`src/rtl/add_step_ctrl.sv`:
```
// rtl/add_step_ctrl.sv - up/down step counter sequencer that shares one external 8-bit add/sub stage
// Optional signed counting is built when ADD_STEP_SIGNED_EN is defined.
module add_step_ctrl #(
  parameter logic [7:0] STEP_DEF  = 8'd1,
  parameter logic [7:0] LIMIT_DEF = 8'hFF
) (
  input  logic       clk,
  input  logic       rst_n,
  input  logic       cmd_valid,
  output logic       cmd_ready,
  input  logic [1:0] cmd_op,
  input  logic [7:0] cmd_data,
  input  logic       en,
  input  logic       dir,
  input  logic       sat,
`ifdef ADD_STEP_SIGNED_EN
  input  logic       signed_mode,
`endif
  output logic [7:0] add_x,
  output logic [7:0] add_y,
  output logic       add_cin,
  input  logic [7:0] add_result,
  input  logic       add_carry,
  input  logic       add_overflow,
  output logic [7:0] count,
  output logic       tc,
  output logic       ovf,
  output logic       cnt_zero
);

  typedef enum logic [1:0] {
    ST_IDLE  = 2'd0,
    ST_STEP  = 2'd1,
    ST_CHECK = 2'd2
  } state_t;

  localparam logic [1:0] OP_LOAD      = 2'b00;
  localparam logic [1:0] OP_SET_STEP  = 2'b01;
  localparam logic [1:0] OP_SET_LIMIT = 2'b10;
  localparam logic [1:0] OP_CLEAR     = 2'b11;

  state_t     state, state_nxt;
  logic [7:0] step, limit;
  logic       dir_r, sat_r, wrap_r, sgn_r;

  logic       wrap, ge, floor_hit, terminal;
  logic [7:0] clamp, term_count;

`ifdef ADD_STEP_SIGNED_EN
  always_ff @(posedge clk or negedge rst_n) begin
    if (!rst_n) begin
      sgn_r <= 1'b0;
    end else if (state == ST_IDLE && !cmd_valid && en) begin
      sgn_r <= signed_mode;
    end
  end
`else
  assign sgn_r = 1'b0;
`endif

  // STEP and CHECK both read the shared adder; these decode its outputs per phase.
  assign wrap      = sgn_r ? add_overflow : (dir_r ? ~add_carry : add_carry);
  assign clamp     = sgn_r ? (dir_r ? 8'h80 : 8'h7F) : (dir_r ? 8'h00 : 8'hFF);
  assign ge        = sgn_r ? ~(add_result[7] ^ add_overflow) : add_carry;
  assign floor_hit = (count == (sgn_r ? 8'h80 : 8'h00));
  assign terminal  = dir_r ? (wrap_r | floor_hit) : ge;
  assign term_count = dir_r ? (sat_r ? count : limit) : (sat_r ? limit : 8'h00);

  assign cnt_zero = (count == 8'h00);

  always_comb begin
    state_nxt = state;
    cmd_ready = 1'b0;
    add_x     = count;
    add_y     = 8'h00;
    add_cin   = 1'b0;
    case (state)
      ST_IDLE: begin
        cmd_ready = 1'b1;
        if (!cmd_valid && en) state_nxt = ST_STEP;
      end
      ST_STEP: begin
        add_y     = step;
        add_cin   = dir_r;
        state_nxt = ST_CHECK;
      end
      ST_CHECK: begin
        add_y     = limit;
        add_cin   = 1'b1;
        state_nxt = ST_IDLE;
      end
      default: state_nxt = ST_IDLE;
    endcase
  end

  always_ff @(posedge clk or negedge rst_n) begin
    if (!rst_n) begin
      state  <= ST_IDLE;
      count  <= 8'h00;
      step   <= STEP_DEF;
      limit  <= LIMIT_DEF;
      tc     <= 1'b0;
      ovf    <= 1'b0;
      dir_r  <= 1'b0;
      sat_r  <= 1'b0;
      wrap_r <= 1'b0;
    end else begin
      state <= state_nxt;
      tc    <= 1'b0;
      case (state)
        ST_IDLE: begin
          if (cmd_valid) begin
            case (cmd_op)
              OP_LOAD:      count <= cmd_data;
              OP_SET_STEP:  step  <= cmd_data;
              OP_SET_LIMIT: limit <= cmd_data;
              OP_CLEAR: begin
                count <= 8'h00;
                ovf   <= 1'b0;
              end
              default: ;
            endcase
          end else if (en) begin
            dir_r <= dir;
            sat_r <= sat;
          end
        end
        ST_STEP: begin
          wrap_r <= wrap;
          if (wrap) ovf <= 1'b1;
          count <= (wrap && sat_r) ? clamp : add_result;
        end
        ST_CHECK: begin
          if (terminal) begin
            tc    <= 1'b1;
            count <= term_count;
          end
        end
        default: ;
      endcase
    end
  end

endmodule
```
`config.mk`:
```
export PLATFORM = asap7
export DESIGN_NAME = add_step_ctrl
export DESIGN_NICKNAME = d
export VERILOG_FILES = /design/src/rtl/add_step_ctrl.sv
export SDC_FILE = /design/constraint.sdc
export NUM_CORES = 1
export LEC_CHECK = 0
export BUFFER_PORTS_ARGS = -buffer_cell BUFx2_ASAP7_75t_R
export CAP_MARGIN = 25
export CELL_PAD_IN_SITES_DETAIL_PLACEMENT = 1
export CELL_PAD_IN_SITES_GLOBAL_PLACEMENT = 1
export CORE_MARGIN = 1
export CORE_UTILIZATION = 45
export CORNER = WC
export CTS_CLUSTER_SIZE = 8
export DETAILED_ROUTE_END_ITERATION = 8
export GPL_TIMING_DRIVEN = 1
export PLACE_DENSITY_LB_ADDON = 0.1
export SYNTH_ARGS = -nofsm -noshare
export SYNTH_HDL_FRONTEND = slang
export SYNTH_SLANG_ARGS = --single-unit
```
`constraint.sdc`:
```
# times in ps, capacitances in fF
create_clock -name clk -period 981 [get_ports clk]
set_clock_uncertainty 20 [all_clocks]
set_input_delay 49.05 -clock clk [delete_from_list [all_inputs] [get_ports clk]]
set_output_delay 49.05 -clock clk [all_outputs]
set_load 0.5 [all_outputs]
```
==> results.md, run 1 <==
* Final setup viols at 0
* Die ar. at 94.0 µm²
* CTS tree: done
* Most frequent cells in the layout: BUFx2, AO21x1, DFFASRHQNx1, TIEHIx1, INVx1
* Crit path top cell by count: INVx2
* Final cycle utilization of the critical path at 52.4%
* PD cells at 2670 nW/µm²
* Crit. End Element: flip-flop
* Largest buffer count on any clock path at 2
* Slowest CP cell: DFFASRHQNx1
* Clock-pin slew on the worst setup and hold paths at 42 ps
* Complex-gate fraction of the synthesized area at 30.8%
* RSZ-0062 raised after global routing: false
* Crit path DAT at 563 ps
* Worst slew pin tran at 227 ps
* Worst-path fanout max at 12
* Layout area overhead at 25.6%
* Gr ovfl total at 0
* I/O pin count at 55
* XOR/XNOR share of the synthesized area at 0.602%
* Setup slack at placement at 468 ps
* Worst min path class: in2reg
* Outcome: complete, no violations
* Final net count at 308
* GRT Total Usage at 7.93%
* Synth area leaders: DFFASRHQNx1, AO21x1, NOR2x1
* CTS Root Cell: BUFx2
* Latest clock arrival within the worst-skew pair at 73 ps
* Post-route M2 wirelength at 230 µm
* Crit start category: flip-flop
* DIE HEIGHT at 9.69 µm
* Initial Utilization at 46.3%
* Setup CP Type: reg2reg
* Leakage at 300 nW
* WL/cell at 1.71 µm
* Worst IR Drop VDD at 0.000556 V
* ANT cells at 0
* HPWL after DPL at 436 µm
* Area share of and/or/nand/nor cells after synthesis at 13.2%
* Seq/Total Area, Yosys at 44.1%
* Max Cap Viol at 0
* Hold Vio Cnt, Final at 0
* Yosys Warn Count at 1
* Layout cell share with drive strength beyond 1 at 37.0%
* Mean Syn Cell Area at 0.137 µm²
* Htree depth at 2
* Initial DRT Pass Iterations at 3
* Final min period at 514 ps
* I/O Buffers at 53
* Adder-Cell Fraction of Synth Area at 0%
* Clock Sinks at 31
* Fillers at 456
* Flops & latches, synth at 31
* Antenna Nets Post-Route at 0
* Core area at 57.6 µm²
* Synthesized cell area at 26.6 µm²
* F_max at 1940 MHz
* Synth Instances at 195
* CTS buffer count at 5
* Most common cell after layout, fill and taps aside: BUFx2
* First-pass GRT wire length at 965 µm
* Leading area contributor after synthesis: DFFASRHQNx1
* Maximum single-stage delay on the critical path at 119 ps
* WL M3 at 271 µm
* Slew margin rel. at 29.1%
* Largest net degree at the start of global routing at 18
* Via-to-Cell Ratio at 6.17
* Unique masters post-synth at 26
* Die W at 9.69 µm
* Largest family of logic cells by synthesized area: compound AO/OA/AOI/OAI gates
* CP cell instances: INVx2 > NAND2x1 > INVx2 > OA211x2 > AO221x1 > OA21x2
* CP required at 1030 ps
* Vias in the first global route at 2023
* Final wirelength at 575 µm
* Max Transition Viols Final at 0
* GPL Wtd Cong at 0.545
* Non-filler cells, final at 337
* DR WL M4 at 43 µm
* Starting DRT DRC Count at 51
* Synth top area share at 44.1%
* DRC Markers at 0
* FP Rows at 28
* Vias at 2079
* Fin Setup TNS at 0 ps
* PnR worst setup slack at 467 ps
* Placed cells at 316
## flip-flops by register name, summed over array words and instances, names as in the netlist
register and count:
limit 8, tc 1, step 8, wrap_r 1, dir_r 1, ovf 1
state 2, sat_r 1, add_x 8
## synthesized netlist by cell type
cell type    count
AO21x1          34
OA211x2          9
NOR2x1          17
AND5x2           1
BUFx2           14
AND4x1           2
OAI22x1          8
AOI21x1          2
NAND2x2          1
INVx2            2
INVx1           28
NAND2x1          6
OR3x1            2
BUFx8            1
OAI21x1          2
BUFx3            3
TIEHIx1          1
AND3x1           4
AO221x1          9
XOR2x2           1
DFFASRHQNx1     31
OA21x2          11
AND2x2           2
OR2x2            2
BUFx6f           1
AO32x1           1
## report_power, final
group	switching (mW)	internal, mW	total [mW]
clock	0.00888	0.00485	0.0137
combinational	0.0146	0.0193	0.0341
sequential	0.00682	0.0346	0.0415
total	0.0303	0.0588	0.0894
## layout make-up
type	instances	area [µm²]	area share, %
Timing Repair Buffer	69	5.03	15.0
Clock buffer	6	0.437	1.31
Tap cell	56	1.63	4.88
Tie cell	31	1.36	4.05
Inverter	30	1.34	4.01
Multi-Input combinational cell	114	11.9	35.6
Sequential cell	31	11.8	35.1
## worst paths after layout
path	from	to	slack [ps]	cells past startpoint
setup / recovery	state[0]$_DFFE_PN0P_	add_x[7]$_DFFE_PN0P_	467	6
hold / removal	cmd_op[1]	ovf$_DFFE_PN0P_	3	3
setup reg to reg	state[0]$_DFFE_PN0P_	add_x[7]$_DFFE_PN0P_	467	6
hold reg to reg	wrap_r$_DFFE_PN0P_	wrap_r$_DFFE_PN0P_	62	1
max in group asynchronous	rst_n	limit[7]$_DFFE_PN1P_	840	3
min in group asynchronous	rst_n	state[0]$_DFFE_PN0P_	8	3
## logic make-up after synthesis
logic type,count (synthesis)
compound gates,76
buf+inv,49
simple gates,37
flops,31
xor+xnor,1
other cells,1
## critical path: cells and delay by family (launching register included)
family                 cells  cell delay [ps]
AO/OA/AOI/OAI              3              167
flip-flops                 1              119
AND/OR/NAND/NOR            1              107
buffers and inverters      2               95
## timing repair
item	in CTS	in global routing
gates resized for setup	0	0
endpoints found under the setup margin	0	0
setup buffers	0	0
hold buffers	15	0
endpoints found under the hold margin	32	0
## through the flow
step / power (mW) / hold slack [ps] / cell area (µm²) / utilization (%)
after floorplan: 0.0673 / -13.8 / 27.9 / -
after global placement: 0.0753 / 46.8 / 31.9 / 55.4
after detailed placement: 0.0759 / 47.5 / 31.9 / 55.4
after CTS: 0.0902 / 1.82 / 33.4 / 58.1
after global routing: 0.0934 / 1.73 / 33.4 / 58.1
final: 0.0894 / 3.45 / 33.4 / 58.1
## metal layers
metal	share of wire, %	global-route usage, %
M7	0	0
M6	0	0
M5	5.0	2.95
M4	7.5	3.16
M3	47	15.3
M2	40	17.5
No activity file was read; power rests on OpenSTA's default activity.
==> inputs of run 2 (changes only) <==
- CORE_UTILIZATION: 45 -> 38
- clock period: 981 -> 450 ps (I/O delays scaled with it)
==> run 2 against run 1 <==
  * Power increased by 140%
  * Sequential power increased by 110%
  * Worst setup slack got worse by 450 ps
  * Final cell count increased by 11%
  * Wire length increased by 14%
  * Global-route usage decreased by 0.23 points
  * Utilization decreased by 4.6 points
  * Die area increased by 15%
  * Register-to-register slack got worse by 450 ps
==> results.md, run 2 (same netlist as run 1, synthesis figures left out) <==
* GRT Total Usage at 7.69%
* FP Rows at 30
* RSZ-0062 raised after global routing: false
* Non-filler cells, final at 373
* Final cycle utilization of the critical path at 97.3%
* CP top delay family: compound AO/OA/AOI/OAI gates
* Fin util at 53.5%
* CP required at 478 ps
* Switching Fraction at 33.1%
* Largest buffer count on any clock path at 2
* First-pass GRT wire length at 1070 µm
* Initial DRT Pass Iterations at 4
* I/O Buffers at 53
* Post-cts resize count at 0
* Switch Pwr at 0.0699 mW
* Reg power frac at 42.3%
* Clock-pin slew on the worst setup and hold paths at 46 ps
* Crit start category: flip-flop
* Layout area overhead at 35.3%
* CP cell instances: AND4x1 > AND5x2 > AO221x1 > AO21x1 > OA21x2
* CTS buffer count at 5
* DIE HEIGHT at 10.4 µm
* Crit path DAT at 466 ps
* Vias in the first global route at 2223
* WL/cell at 1.76 µm
* Antenna Nets Post-Route at 0
* Leakage at 338 nW
* Initial Utilization at 39.5%
* Worst IR Drop VDD at 0.00123 V
* Crit. End Element: flip-flop
* Final min period at 438 ps
* Worst min path class: in2async
* I/O pin count at 55
* Slew margin rel. at 61.0%
* Setup CP Type: reg2reg
* Most frequent cells in the layout: BUFx2, AO21x1, DFFASRHQNx1, TIEHIx1, INVx1
* Clock power frac at 19.1%
* PD cells at 5850 nW/µm²
* Die ar. at 108 µm²
* Vias at 2272
* Worst slew pin tran at 125 ps
* Htree depth at 2
* Maximum single-stage delay on the critical path at 100 ps
* Internal power at 0.141 mW
* Worst hold margin at 7.61 ps
* Outcome: complete, no violations
* Largest net degree at the start of global routing at 17
* Worst-path fanout max at 9
* Most common cell after layout, fill and taps aside: BUFx2
* PnR Total Power at 0.211 mW
* CTS Root Cell: BUFx2
* Crit path buf inv count at 0
* HPWL after DPL at 480 µm
* CTS tree: done
* Fin Setup TNS at 0 ps
* Gr ovfl total at 0
* F_max at 2280 MHz
* Clock Sinks at 31
* Comb power frac at 38.6%
* Slowest CP cell: DFFASRHQNx1
* Final wirelength at 658 µm
* Latest clock arrival within the worst-skew pair at 75 ps
* Max Cap Viol at 0
* Max Transition Viols Final at 0
* Core area at 67.4 µm²
* ANT cells at 0
* DRC Markers at 0
* Die W at 10.4 µm
* Final setup viols at 0
* GPL Wtd Cong at 0.537
* Layout cell share with drive strength beyond 1 at 43.5%
* Hold Vio Cnt, Final at 0
* Final net count at 338
* Placed cells at 329
* Starting DRT DRC Count at 73
* Via-to-Cell Ratio at 6.09
==> run 2: cell count changes in the layout (fill, tap and decap cells not counted) <==
cell / before / now
BUFx3: 0 / 1
BUFx2: 75 / 105
BUFx10: 0 / 1
==> run 2: through the flow <==
| stage | setup WS [ps] | cell area, µm² |
|---|---|---|
| 6_report | 12.0 | 36.0 |
| 5_1_grt | 6.68 | 36.0 |
| 4_1_cts | 11.8 | 36.0 |
| 3_5_place_dp | 24.3 | 32.7 |
| 3_3_place_gp | 26.5 | 32.7 |
| 2_1_floorplan | 50.1 | 27.9 |
==> run 2: final cells by class <==
cell class                 count  area [µm²]
tap                           60        1.75
fill                         532        31.3
inverter                      30        1.34
tie                           31        1.36
timing repair buffer          99        7.23
sequential                    31        11.8
multi-input combinational    114        11.9
clock buffer                   8       0.714
==> run 2: final timing paths <==
kind / from / end / slack [ps] / cells after the start
hold reg to reg: wrap_r$_DFFE_PN0P_ / wrap_r$_DFFE_PN0P_ / 62 / 1
hold / removal: rst_n / step[0]$_DFFE_PN1P_ / 8 / 4
max in group asynchronous: rst_n / step[2]$_DFFE_PN0P_ / 279 / 5
setup reg to reg: add_x[2]$_DFFE_PN0P_ / add_x[5]$_DFFE_PN0P_ / 12 / 5
setup / recovery: add_x[2]$_DFFE_PN0P_ / add_x[5]$_DFFE_PN0P_ / 12 / 5
min in group clk: add_carry / tc$_DFF_PN0_ / 8 / 5
==> run 2: timing repair <==
item / 4_1_cts / 5_1_grt
endpoints found under the setup margin: 0 / 1
hold buffers: 35 / 0
endpoints found under the hold margin: 53 / 0
setup buffers: 0 / 1
==> run 2: worst register-to-register path, delay by kind of cell (launching register included) <==
kind            cells  stage delay, ps
flops               1             100
simple gates        2             125
compound gates      3             167
==> run 2: routing by layer <==
metal	vias up	routed length, µm	GRT usage [%]
M1	863	-	-
M2	1236	251	17.1
M3	138	317	15.3
M4	33	62	2.49
M5	2	27	2.67
M6	0	0	0
M7	-	0	0
==> run 2: power groups by stage <==
stage | Combinational, mW | Sequential [mW] | Clock (mW)
2_1_floorplan | 0.0580 | 0.0884 | 0
3_3_place_gp | 0.0751 | 0.0909 | 0
3_5_place_dp | 0.0760 | 0.0910 | 0
4_1_cts | 0.0820 | 0.0893 | 0.0411
5_1_grt | 0.0866 | 0.0903 | 0.0430
6_report | 0.0814 | 0.0892 | 0.0403
==> inputs of run 3 (changes only) <==
- CORE_UTILIZATION: 38 -> 42
- clock period: 450 -> 465 ps (I/O delays scaled with it)
==> run 3 against run 2 <==
  * Critical path type is now reg2out
  * First-iteration DRC count decreased by 38%
  * Final cell count decreased by 1.3%
  * Register-to-register slack improved by 8 ps
==> results.md, run 3 (same netlist as run 1, synthesis figures left out) <==
* Outcome: complete, no violations
* Initial Utilization at 43.2%
* Layout cell share with drive strength beyond 1 at 42.9%
* GPL Wtd Cong at 0.560
* CP top delay family: buffers and inverters
* Fillers at 495
* Final non-filler cell area at 35.8 µm²
* Starting DRT DRC Count at 45
* RSZ-0062 raised after global routing: false
* Gr ovfl total at 0
* Worst min path class: in2reg
* PD cells at 5750 nW/µm²
* ANT cells at 0
* Clock-pin slew on the worst setup and hold paths at 45 ps
* FP Rows at 29
* DR WL M4 at 54 µm
* HPWL after DPL at 458 µm
* Final min period at 445 ps
* Most frequent cells in the layout: BUFx2, AO21x1, DFFASRHQNx1, TIEHIx1, INVx1
* Most common cell after layout, fill and taps aside: BUFx2
* Setup slack at placement at 46.4 ps
* Setup CP Type: reg2out
* Fin Setup TNS at 0 ps
* Crit start category: flip-flop
* Final wirelength at 619 µm
* Final net count at 335
* Latest clock arrival within the worst-skew pair at 74 ps
* Max Transition Viols Final at 0
* Crit. End Element: output port
* F_max at 2250 MHz
* Worst slew pin tran at 149 ps
* Via-to-Cell Ratio at 6.02
* Slowest CP cell: DFFASRHQNx1
* WL M3 at 298 µm
* Largest net degree at the start of global routing at 19
* Crit path buf inv count at 3
* Final setup viols at 0
* Top Metal Used: M5
* Max Cap Viol at 0
* Post-cts resize count at 0
* Slew margin rel. at 53.4%
* Maximum single-stage delay on the critical path at 121 ps
* Setup Buffers After CTS at 0
* Area after DPL at 32.5 µm²
* Layout area overhead at 34.5%
* Htree depth at 2
* Initial DRT Pass Iterations at 2
* Worst-path fanout max at 9
* Post-route M2 wirelength at 236 µm
* Crit path top cell by count: BUFx2
* DIE HEIGHT at 9.96 µm
* Largest buffer count on any clock path at 2
* Die W at 9.96 µm
* I/O Buffers at 53
* Vias at 2215
* GRT Total Usage at 7.88%
* PnR worst setup slack at 19.7 ps
* I/O pin count at 55
* Worst IR Drop VDD at 0.00155 V
* Crit path DAT at 402 ps
* First-pass GRT wire length at 991 µm
* DRC Markers at 0
* Die ar. at 99.3 µm²
* CP required at 422 ps
* CTS Root Cell: BUFx2
* CP cell instances: INVx2 > NAND2x1 > BUFx2 > OAI22x1 > BUFx2
* Clock Sinks at 31
* Hold buffer count at CTS at 35
* Hold Vio Cnt, Final at 0
* CTS buffer count at 5
* Core area at 61.7 µm²
* Final cycle utilization of the critical path at 95.8%
* CTS tree: done
* WL/cell at 1.68 µm
* Leakage at 336 nW
* Fin util at 58.1%
* Vias in the first global route at 2202
* Antenna Nets Post-Route at 0
==> run 3: changes by cell type in the layout (fill, tap and decap cells not counted), sizes merged <==
cell and change:
BUF -3
==> run 3: layout make-up <==
type	instances	area, µm²	share of cell area, %
multi-input combinational	114	11.9	33.2
clock buffer	8	0.787	2.20
timing repair buffer	96	7.01	19.6
tap	58	1.69	4.72
sequential	31	11.8	32.8
inverter	30	1.34	3.74
tie	31	1.36	3.78
==> run 3: per-stage QoR <==
step | hold WS [ps] | cells | total power [mW]
6_report | 9.84 | 368 | 0.206
5_1_grt | 4.43 | 368 | 0.215
4_1_cts | 7.51 | 368 | 0.207
3_5_place_dp | 34.4 | 325 | 0.161
3_3_place_gp | 33.2 | 325 | 0.160
2_1_floorplan | -39.6 | 225 | 0.142
==> run 3: where the power goes <==
group / switching, mW / internal (mW) / total [mW]
combinational: 0.0342 / 0.0439 / 0.0783
clock: 0.0202 / 0.0214 / 0.0416
sequential: 0.0130 / 0.0730 / 0.0861
==> run 3: worst register-to-register path: cells and delay by family (launching register included) <==
family / cells / stage delay (ps)
buffers and inverters: 4 / 141
flip-flops: 1 / 134
AO/OA/AOI/OAI: 2 / 84
AND/OR/NAND/NOR: 1 / 45
==> run 3: layer usage <==
layer / vias up / track usage, %
M6: 0 / 0
M1: 857 / -
M2: 1208 / 16.3
M3: 116 / 16.0
M4: 34 / 3.12
M7: - / 0
M5: 0 / 3.04
==> run 3: path summary, 6_finish.rpt <==
kind                       slack [ps]                 start                   end  cells past startpoint
setup / recovery                   20  state[0]$_DFFE_PN0P_              add_y[5]                      5
hold / removal                     10           cmd_data[6]   step[6]$_DFFE_PN0P_                      4
setup reg to reg                   20     dir_r$_DFFE_PN0P_       ovf$_DFFE_PN0P_                      7
hold reg to reg                    65    wrap_r$_DFFE_PN0P_    wrap_r$_DFFE_PN0P_                      1
max in group asynchronous         300                 rst_n  limit[1]$_DFFE_PN1P_                      5
min in group asynchronous          22                 rst_n          tc$_DFF_PN0_                      5
